===== config.mk =====
export PLATFORM = asap7
export DESIGN_NAME = sipo
export DESIGN_NICKNAME = d
export VERILOG_FILES = /design/src/rtl/sipo.sv
export SDC_FILE = /design/constraint.sdc
export NUM_CORES = 1
export LEC_CHECK = 0
export ABC_AREA = 1
export BUFFER_PORTS_ARGS = -buffer_cell BUFx2_ASAP7_75t_R
export CELL_PAD_IN_SITES_DETAIL_PLACEMENT = 1
export CELL_PAD_IN_SITES_GLOBAL_PLACEMENT = 1
export CORE_MARGIN = 3
export CORE_UTILIZATION = 33
export CORNER = BC
export DETAILED_ROUTE_END_ITERATION = 8
export PLACE_DENSITY = 0.67
export SYNTH_ARGS = -nofsm -noshare
export SYNTH_HDL_FRONTEND = slang
export SYNTH_SLANG_ARGS = --single-unit

===== constraint.sdc =====
# times in ps, capacitances in fF
create_clock -name clk_i -period 231 [get_ports clk_i]
set_input_delay 34.65 -clock clk_i [delete_from_list [all_inputs] [get_ports clk_i]]
set_output_delay 34.65 -clock clk_i [all_outputs]
set_load 0.5 [all_outputs]

===== src/rtl/sipo.sv =====
// Serial-in, parallel-out deserializer with a single-entry valid/ready holding
// register and a sticky overrun flag for words dropped under backpressure.
module sipo #(
  parameter int unsigned DATA_WIDTH = 8,
  parameter string       DIRECTION  = "msb_first"
) (
  input  logic                  clk_i,
  input  logic                  a_rst_i,
  input  logic                  en_i,
  input  logic                  clr_i,
  input  logic                  data_valid_i,
  input  logic                  data_i,
  input  logic                  ready_i,
  output logic                  data_valid_o,
  output logic [DATA_WIDTH-1:0] data_o,
  output logic                  busy_o,
  output logic                  overrun_o
);

  localparam int unsigned W  = DATA_WIDTH;
  localparam int unsigned CW = $clog2(DATA_WIDTH);

  logic [W-1:0]  shreg_q, shreg_d;
  logic [CW-1:0] cnt_q, cnt_d;
  logic [W-1:0]  data_q, data_d;
  logic          vld_q, vld_d;
  logic          busy_q, busy_d;
  logic          ovr_q, ovr_d;

  logic [W-1:0]  shifted_c;
  logic          accept_c;
  logic          last_c;
  logic          word_done_c;
  logic          hold_free_c;

  // Parameter legality and bit-order selection, resolved at elaboration.
  generate
    if (W < 2 || !(DIRECTION == "msb_first" || DIRECTION == "lsb_first")) begin : g_bad_param
      $error("sipo: DATA_WIDTH must be >= 2 and DIRECTION msb_first or lsb_first");
    end
    if (DIRECTION == "lsb_first") begin : g_lsb_first
      assign shifted_c = {data_i, shreg_q[W-1:1]};
    end else begin : g_msb_first
      assign shifted_c = {shreg_q[W-2:0], data_i};
    end
  endgenerate

  // Next-state: clear beats an accepted bit; a completing word loads only into a free holder.
  always_comb begin
    shreg_d     = shreg_q;
    cnt_d       = cnt_q;
    data_d      = data_q;
    vld_d       = vld_q;
    ovr_d       = ovr_q;

    accept_c    = en_i && data_valid_i && !clr_i;
    last_c      = (cnt_q == CW'(W - 1));
    word_done_c = accept_c && last_c;
    hold_free_c = !vld_q || ready_i;

    if (clr_i) begin
      shreg_d = '0;
      cnt_d   = '0;
      ovr_d   = 1'b0;
    end else if (accept_c) begin
      shreg_d = shifted_c;
      cnt_d   = last_c ? '0 : cnt_q + CW'(1);
    end

    if (vld_q && ready_i) begin
      vld_d = 1'b0;
    end

    if (word_done_c) begin
      if (hold_free_c) begin
        vld_d  = 1'b1;
        data_d = shifted_c;
      end else begin
        ovr_d  = 1'b1;
      end
    end

    busy_d = (cnt_d != '0);
  end

  always_ff @(posedge clk_i or posedge a_rst_i) begin
    if (a_rst_i) begin
      shreg_q <= '0;
      cnt_q   <= '0;
      data_q  <= '0;
      vld_q   <= 1'b0;
      busy_q  <= 1'b0;
      ovr_q   <= 1'b0;
    end else begin
      shreg_q <= shreg_d;
      cnt_q   <= cnt_d;
      data_q  <= data_d;
      vld_q   <= vld_d;
      busy_q  <= busy_d;
      ovr_q   <= ovr_d;
    end
  end

  assign data_valid_o = vld_q;
  assign data_o       = data_q;
  assign busy_o       = busy_q;
  assign overrun_o    = ovr_q;

endmodule


==> results of run 1 <==
[worst paths after layout]
kind                                startpoint                      to  slack (ps)
max                         cnt_q[0]$_DFF_PP0_   data_o[7]$_DFFE_PP0P_          78
min                                      clr_i     overrun_o$_DFF_PP0_          13
min reg2reg                overrun_o$_DFF_PP0_     overrun_o$_DFF_PP0_          40
max in group asynchronous              a_rst_i  shreg_q[0]$_DFFE_PP0P_         181
min in group asynchronous              a_rst_i        busy_o$_DFF_PP0_          27
max reg2reg                 cnt_q[0]$_DFF_PP0_   data_o[7]$_DFFE_PP0P_          78
[routing by layer]
layer,track usage,vias to the layer above
M3,0.0396,26
M5,0.0105,0
M6,0,0
M1,-,381
M7,0,-
M2,0.0474,512
M4,0.00919,7
[kinds of logic after synthesis]
kind of cell | count (synthesis) | share of synthesized area
buffers and inverters | 26 | 0.0773
and+or+nand+nor | 35 | 0.287
AOI/OAI and AO/OA | 21 | 0.154
other | 1 | 0.00263
DFF | 21 | 0.479
[flip-flops by register name, indices dropped and copies added (netlist names)]
register / count
shreg_q: 7
overrun_o: 1
cnt_q: 3
data_valid_o: 1
busy_o: 1
data_o: 8
[through the flow]
| stage | total power [mW] | hold slack, ps | instance area (sq um) | utilization | worst slack, ps |
|---|---|---|---|---|---|
| floorplan | 0.100 | 38.0 | 17.5 | - | 90.8 |
| global placement | 0.106 | 41.1 | 20.0 | 0.423 | 75.9 |
| detailed placement | 0.106 | 40.4 | 20.0 | 0.423 | 74.0 |
| CTS | 0.195 | 12.1 | 20.5 | 0.432 | 78.1 |
| global route | 0.200 | 11.6 | 20.5 | 0.432 | 72.7 |
| finish | 0.193 | 12.8 | 20.5 | 0.432 | 78.1 |
[synth_stat cells]
library cell and count:
NAND3x1 8, NOR2x2 3, NAND3x2 1, INVx3 1
INVx1 23, NAND2x1 5, NOR2x1 6, INVx2 1
NAND2x2 10, OAI21x1 10, AO21x1 1, TIEHIx1 1
AO22x1 7, NOR3x1 1, OAI22x1 1, DFFASRHQNx1 21
AND2x6 1, BUFx6f 1, AOI21x1 2
[power groups by stage]
stage	logic (mW)	registers (mW)	clock network (mW)
after floorplan	0.0178	0.0823	0
after global placement	0.0231	0.0825	0
after detailed placement	0.0235	0.0825	0
after CTS	0.0235	0.0799	0.0914
after global routing	0.0250	0.0801	0.0948
final	0.0233	0.0799	0.0896
[worst max-delay path, delay by kind of cell, from the launching register on]
kind / cells / cell delay, ps
AO/OA/AOI/OAI: 1 / 15
flip-flops: 1 / 58
AND/OR/NAND/NOR: 3 / 65
[final cells by class]
cell class / count / area (sq um)
Fill cell: 300 / 26.9
Sequential cell: 21 / 7.96
Multi-Input combinational cell: 56 / 7.32
Tap cell: 50 / 1.46
Timing Repair Buffer: 17 / 1.24
Inverter: 25 / 1.14
Tie cell: 21 / 0.919
Clock buffer: 4 / 0.452
==> out/metrics.csv, run 1 <==
metric,value,unit
firstDrtPassIters,2,
slowest_delay,58,ps
p_leak,8.76,nW
worstHoldPathType,input pin to register,
core_area,47.4,sq um
crit_top_cell,NAND2x2,
numCtsBuffers,3,
seq_area_frac_synth,0.479,
intPower,0.132,mW
pin_count,18,
drive_gt1_frac,0.264,
fin_crit,153,ps
r2r_cells,4,
drc,0,
syn2layout_area_growth,23.4,%
crit_slowest_cell,DFFASRHQNx1,
cts-root-buf,BUFx2,
syn_avg_cell_area,0.160,sq um
clk_pin_slew_worst_paths,25,ps
grt_max_degree,22,
synth_area,16.6,sq um
antenna_left,0,
worstPathMaxFanout,10,
die_w,13.1,um
fin_crit_sh,0.662,
diodes,0,
fin_worst_skew,3.27,ps
start_util,0.350,
powerDensity,9410,nW/um^2
final_cell_mix,"23 x INVx1, 21 x DFFASRHQNx1, 21 x TIEHIx1, 20 x BUFx2",
layout_commonest_cell,INVx1,
drt_iter0_drc,14,
htreeDepth,1,
worst_setup_path_end_kind,register,
insertion_delay,35,ps
grt_pass1_vias,956,
grt.overflow.total,0,
dr_wl_m3,129,um
io_buffers,17,
wl_per_cell,1.50,um
die_area,171,sq um
synth_cells,104,
yosysWarningCount,1,
power_switching,0.0610,mW
top_layer,M5,
netSwitchingFraction,0.316,
timing.final.max_slew_violations,0,
post-cts-setup-buffers,0,
hold_viol_final,0,
dp.cells,190,
cp_cell_sequence,NOR3x1 -> NAND2x2 -> OAI21x1 -> NAND2x2,
wl_m4,24,um
clock.fmax,6540,MHz
numClockSinks,21,
vias_per_cell,4.77,
maxSlewHeadroom,0.594,
gp_congestion,0.491,
wl_m2,127,um
worstHoldPathCells,2,
cap_violations,0,
post-dp-hpwl,250,um
grt_pass1_wl,468,um
status,finished clean,
ctsHoldBuffers,0,
synth_top_area_share,0.479,
vias,926,
cts_buffer_depth,2,
clock_power_share,0.465,
rsz0062_at_grt,false,
crit_arrival,176,ps
worst_pin_slew,130,ps
combPwrFrac,0.121,
synth-seq-cells,21,
cts_resized,0,
die_h,13.1,um
stdcell_count,194,
cts_tree,done,
synth_top_area_cell,DFFASRHQNx1,
rows,25,
setup_violations,0,
ys_top_cells_by_area,"DFFASRHQNx1 48%, NAND2x2 8.8%, NAND3x1 7.7%",
ys_types,19,
critPathLaunchType,register,
crit_type,register to register,
peakVddDrop,2.97,mV
setup-tns-final,0,ps
worstPathRequired,254,ps
seq_power_share,0.414,
groute.usage.overall,0.0218,
final_nets,152,
drt-total-wl,291,um
No activity file was read; power rests on OpenSTA's default activity.
==> run 2: changes to the inputs <==
ABC_AREA = 0   (was 1)
PLACE_DENSITY = 0.7   (was 0.67)
clock period = 140 ps   (was 231 ps; I/O delays follow)
==> out/metrics.csv, run 2 <==
metric,value,unit,change
cap_violations,0,,unchanged
final_util,0.461,,+0.0283
fin_crit,146,ps,-6.44 ps
startpoint,cnt_q[1]$_DFF_PP0_,,
synth-xor-area-share,0.0112,,+0.0112
synth_top_area_share,0.557,,+0.0772
groute.usage.overall,0.0222,,+0.000426
drc,0,,unchanged
start_util,0.352,,+0.00203
layout_commonest_cell,BUFx2,,
synth-seq-cells,21,,unchanged
numCtsBuffers,3,,unchanged
clk_pin_slew_worst_paths,25,ps,about the same
rsz0062_at_grt,true,,
cts-root-buf,BUFx2,,
num-fill-cells,273,,-9.0%
vias,961,,+3.8%
multiInputGateArea,5.02,sq um,-31%
worst_pin_slew,58.6,ps,-71.2 ps
finalPower,0.296,mW,+53%
diodes,0,,unchanged
final_cell_mix,"22 x BUFx2, 21 x INVx1, 21 x DFFASRHQNx1, 21 x TIEHIx1",,
grt.overflow.total,0,,unchanged
fin_crit_sh,1.05,,+0.384
worstHoldPathType,input pin to asynchronous set/reset pin,,
setup_ws,-6.45,ps,-84.6 ps
ys_top_cells_by_area,"DFFASRHQNx1 56%, OAI22x1 9.2%, INVx1 6.4%",,
synthArstFlopShare,1.00,,unchanged
p_leak,8.27,nW,-5.6%
powerDensity,15800,nW/um^2,+68%
firstDrtPassIters,2,,unchanged
synth_top_area_cell,DFFASRHQNx1,,
syn_avg_cell_area,0.159,sq um,-0.48%
core_area,40.6,sq um,-14%
drt-total-wl,280,um,-3.8%
fin_hold_ws,3.15,ps,-9.66 ps
drive_gt1_frac,0.348,,+0.0839
critPathLaunchType,register,,
yosysWarningCount,1,,unchanged
grt_max_degree,22,,unchanged
synth_comb_area_leader,compound AO/OA/AOI/OAI gates,,
final_nets,146,,-3.9%
die_w,12.6,um,-3.9%
rr_startpoint,cnt_q[1]$_DFF_PP0_,,
r2r_cells,4,,unchanged
insertion_delay,34,ps,about the same
synth_area,14.3,sq um,-14%
cts_tree,done,,
hold_viol_final,0,,unchanged
synth_cells,90,,-13%
crit_end,data_o[2]$_DFFE_PP0P_,,
crit_arrival,169,ps,-7 ps
die_h,12.6,um,-3.9%
violations,setup timing,,
antenna_left,0,,unchanged
vias_per_cell,5.22,,+9.4%
crit_type,register to register,,
cts_buffer_depth,2,,unchanged
seq_area,7.96,sq um,unchanged
io_buffers,17,,unchanged
worst_setup_path_end_kind,register,,
grt_pass1_wl,453,um,-3.2%
wl_per_cell,1.52,um,+1.4%
syn2layout_area_growth,30.7,%,
post-dp-hpwl,230,um,-8.2%
peakVddDrop,4.63,mV,+56%
synth_common_cells,"21 x DFFASRHQNx1, 21 x INVx1, 9 x OAI22x1, 9 x OR4x1, 8 x OA21x2",,
fin_worst_skew,2.42,ps,-0.845 ps
drt_iter0_drc,6,,-8
numClockSinks,21,,unchanged
seq_area_frac_synth,0.557,,+0.0772
synth_compound_area_frac,0.179,,+0.0258
worstPathMaxFanout,9,,-1
die_area,158,sq um,-7.6%
timing.final.max_slew_violations,0,,unchanged
worstPathRequired,162,ps,-92 ps
htreeDepth,1,,unchanged
rows,23,,-8.0%
clock.fmax,6830,MHz,+4.4%
status,finished with violations,,
grt_pass1_vias,911,,-4.7%
maxSlewHeadroom,0.817,,+0.223
synthAdderAreaFrac,0,,unchanged
pin_count,18,,unchanged
ys_types,20,,+1
ys.flop_type,DFFASRHQNx1,,
gp_congestion,0.472,,-3.8%
setup_violations,8,,+8
synth-simple-area-share,0.160,,-0.127
reg2reg_to,data_o[2]$_DFFE_PP0P_,,
r2r_setup_slack,-6,ps,-85 ps
largest_register_ffs,8,,unchanged
## run 2: changes by cell type after synthesis, sizes merged, moves of 3 or more
cell / previous run / this run
OR4: 0 / 9
NAND2: 15 / 2
BUF: 1 / 4
OAI21: 10 / 2
NAND3: 9 / 0
INV: 25 / 21
NOR2: 9 / 1
AO22: 7 / 0
OAI22: 1 / 9
OA21: 0 / 8
AND3: 0 / 3
## run 2: worst max-delay path: stages, from the launching register on
cell and delay, ps:
DFFASRHQNx1 47, OR4x1 33, BUFx6f 18, NOR3x2 15, OA21x2 19
## run 2: final cells by class
type,count,share of cell area
Inverter,21,0.0491
Tie cell,21,0.0491
Multi-Input combinational cell,43,0.268
Tap cell,46,0.0718
Sequential cell,21,0.426
Timing Repair Buffer,28,0.120
Clock buffer,4,0.0156
## run 2: repair_timing
| action | 4_1_cts | 5_1_grt |
|---|---|---|
| endpoints found under the hold margin | 2 | 0 |
| setup endpoints to repair | 9 | 10 |
| pin swaps | 1 | 1 |
| resized for setup | 1 | 0 |
| setup buffers | 1 | 1 |
| gates cloned | 0 | 0 |
| hold buffers | 2 | 0 |
## run 2: worst min-delay path by stage
stage,start,end,slack (ps),cells past startpoint
2_1_floorplan,ready_i,data_valid_o$_DFF_PP0_,15,1
3_3_place_gp,ready_i,data_valid_o$_DFF_PP0_,32,2
3_5_place_dp,ready_i,data_valid_o$_DFF_PP0_,32,2
4_1_cts,ready_i,data_valid_o$_DFF_PP0_,4,3
5_1_grt,a_rst_i,busy_o$_DFF_PP0_,2,3
6_report,a_rst_i,busy_o$_DFF_PP0_,3,3
## run 2: power breakdown
group          internal, mW  switching, mW
Clock                0.0383         0.0663
Combinational        0.0207         0.0303
Sequential            0.137        0.00300
## run 2: metrics by stage
| step | setup slack, ps | TNS [ps] | std cells | cell area [sq um] |
|---|---|---|---|---|
| 6_report | -6.45 | -44.9 | 184 | 18.7 |
| 4_1_cts | -6.30 | -45.4 | 183 | 18.6 |
| 2_1_floorplan | -5.24 | -41.9 | 110 | 15.2 |
| 5_1_grt | -12.4 | -92.9 | 184 | 18.7 |
| 3_3_place_gp | -0.450 | -2.95 | 177 | 18.2 |
| 3_5_place_dp | -2.63 | -19.2 | 177 | 18.2 |
## run 2: per-layer routing
layer  share of wire  wire, um  vias up  global-route usage
M1                 -         -      372                   -
M6                 0         0        0                   0
M7                 0         0        -                   0
M4             0.061        17       14             0.00613
M5             0.075        21        0              0.0162
M3              0.46       130       36              0.0427
M2              0.40       111      539              0.0438
## run 2: cells by family (layout without fill, tap and decap cells)
| logic type | count (synthesis) | after routing |
|---|---|---|
| AOI/OAI and AO/OA | 21 | 21 |
| other | 1 | 21 |
| xor gates and xnor gates | 1 | 1 |
| DFF | 21 | 21 |
| and+or+nand+nor | 21 | 21 |
| buffers and inverters | 25 | 53 |
==> run 3: changes to the inputs <==
CORE_UTILIZATION = 40   (was 33)
CTS_BUF_LIST = BUFx8_ASAP7_75t_R BUFx16f_ASAP7_75t_R   (was not set)
HOLD_SLACK_MARGIN = 6.0   (was not set)
PLACE_DENSITY = 0.81   (was 0.7)
==> out/metrics.csv, run 3 (same netlist as run 2, synthesis figures left out) <==
metric,value,unit,change
setup_ws,-0.890,ps,+5.56 ps
drt_iter0_drc,14,,+8
finalPower,0.374,mW,+26%
drive_gt1_frac,0.353,,+0.00469
hold_viol_final,0,,unchanged
maxSlewHeadroom,0.829,,+0.0118
cts-root-buf,BUFx8,,
grt_pass1_vias,919,,+0.88%
cts_resized,0,,-1
grt_use_m2,0.0534,,+0.00963
peakVddDrop,5.64,mV,+22%
p_leak,8.68,nW,+4.9%
cap_violations,0,,unchanged
die_area,143,sq um,-9.4%
io_buffers,17,,unchanged
cts_buffer_depth,2,,unchanged
worstHoldPathType,input pin to asynchronous set/reset pin,,
gp_congestion,0.474,,+0.42%
groute.usage.overall,0.0248,,+0.00256
numCtsBuffers,3,,unchanged
final_nets,147,,+0.68%
fin_crit_sh,1.01,,-0.0397
crit_arrival,162,ps,-7 ps
fin_worst_skew,1.60,ps,-0.817 ps
grt_max_degree,22,,unchanged
antenna_left,0,,unchanged
slowest_delay,43,ps,-4 ps
gr-usage-m4,0.00621,,+0.0000772
die_h,12.0,um,-4.8%
cp_cell_sequence,OR4x1 -> BUFx6f -> NOR3x2 -> OA21x2,,
final_cell_mix,"21 x INVx1, 21 x DFFASRHQNx1, 21 x TIEHIx1, 19 x BUFx2",,
insertion_delay,35,ps,about the same
largest_register_ffs,8,,unchanged
timing.final.max_slew_violations,0,,unchanged
clk_pin_slew_worst_paths,12,ps,-13 ps
post-dp-hpwl,229,um,-0.22%
wl_per_cell,1.55,um,+1.7%
rows,21,,-8.7%
busiest_layer,M2,,
core_area,33.7,sq um,-17%
fin_crit,141,ps,-5.56 ps
violations,setup timing,,
grt_pass1_wl,466,um,+2.9%
htreeDepth,1,,unchanged
vias,942,,-2.0%
clock.fmax,7100,MHz,+3.9%
die_w,12.0,um,-4.8%
drt-total-wl,280,um,unchanged
syn2layout_area_growth,32.6,%,
powerDensity,19700,nW/um^2,+24%
pre_cts_ws,1.68,ps,+4.31 ps
worst_setup_path_end_kind,register,,
numClockSinks,21,,unchanged
worstPathMaxFanout,10,,+1
critPathLaunchType,register,,
setup_violations,5,,-3
cts_tree,done,,
worst_pin_slew,54.8,ps,-3.77 ps
pin_count,18,,unchanged
vias_per_cell,5.20,,-0.35%
globalRoutem3Util,0.0472,,+0.00451
grt.overflow.total,0,,unchanged
worstPathRequired,161,ps,about the same
rsz0062_at_grt,true,,
start_util,0.425,,+0.0722
status,finished with violations,,
drc,0,,unchanged
final_util,0.563,,+0.103
firstDrtPassIters,3,,+1
diodes,0,,unchanged
crit_type,register to register,,
crit_slowest_cell,DFFASRHQNx1,,
run 3: cell count changes in the layout (fill, tap and decap cells not counted):
cell | before | now
BUFx2 | 22 | 19
BUFx8 | 0 | 3
INVx4 | 0 | 1
run 3: routing by layer:
metal,wire [um],vias up
M1,-,374
M2,112,519
M3,136,37
M4,18,12
M5,12,0
M6,0,0
M7,0,-
run 3: stage by stage:
step	cell area, sq um	std cells	setup TNS (ps)	hold WS, ps
2_1_floorplan	15.2	110	-41.9	15.1
3_3_place_gp	18.0	173	0	32.0
3_5_place_dp	18.0	173	0	32.0
4_1_cts	18.9	180	-0.917	6.06
5_1_grt	19.0	181	-38.1	6.60
6_report	19.0	181	-2.42	5.34
run 3: where the power goes:
group	leakage [nW]	total [mW]	switching (mW)	internal, mW
logic	6.02	0.0523	0.0309	0.0214
clock network	0.522	0.180	0.0779	0.102
registers	2.13	0.142	0.00305	0.138
total	8.68	0.374	0.112	0.262
run 3: worst paths after layout:
check | startpoint | end | slack, ps | cells past startpoint
setup reg to reg | cnt_q[1]$_DFF_PP0_ | data_o[1]$_DFFE_PP0P_ | -0.9 | 4
hold / removal | a_rst_i | busy_o$_DFF_PP0_ | 5 | 3
setup / recovery | cnt_q[1]$_DFF_PP0_ | data_o[1]$_DFFE_PP0P_ | -0.9 | 4
min in group clk_i | ready_i | data_valid_o$_DFF_PP0_ | 7 | 3
max in group asynchronous | a_rst_i | shreg_q[0]$_DFFE_PP0P_ | 123 | 3
hold reg to reg | overrun_o$_DFF_PP0_ | overrun_o$_DFF_PP0_ | 39 | 1
run 3: cell type report:
cell class | instances | area [sq um]
Fill cell | 237 | 14.7
Inverter | 21 | 0.919
Tie cell | 21 | 0.919
Clock inverter | 1 | 0.0875
Timing Repair Buffer | 29 | 2.32
Clock buffer | 3 | 0.525
Tap cell | 42 | 1.22
Sequential cell | 21 | 7.96
Multi-Input combinational cell | 43 | 5.02
run 3: critical path: cells and delay by family, from the launching register on:
family / cells / cell delay [ps]
buffers and inverters: 1 / 17
DFF: 1 / 43
and+or+nand+nor: 2 / 46
AOI/OAI and AO/OA: 1 / 19
run 3: what timing repair did:
item / in CTS / in global routing
pin swaps: 0 / 1
gates cloned: 0 / 0
endpoints found under the setup margin: 7 / 8
endpoints found under the hold margin: 2 / 0
setup buffers: 1 / 1
hold buffers: 2 / 0
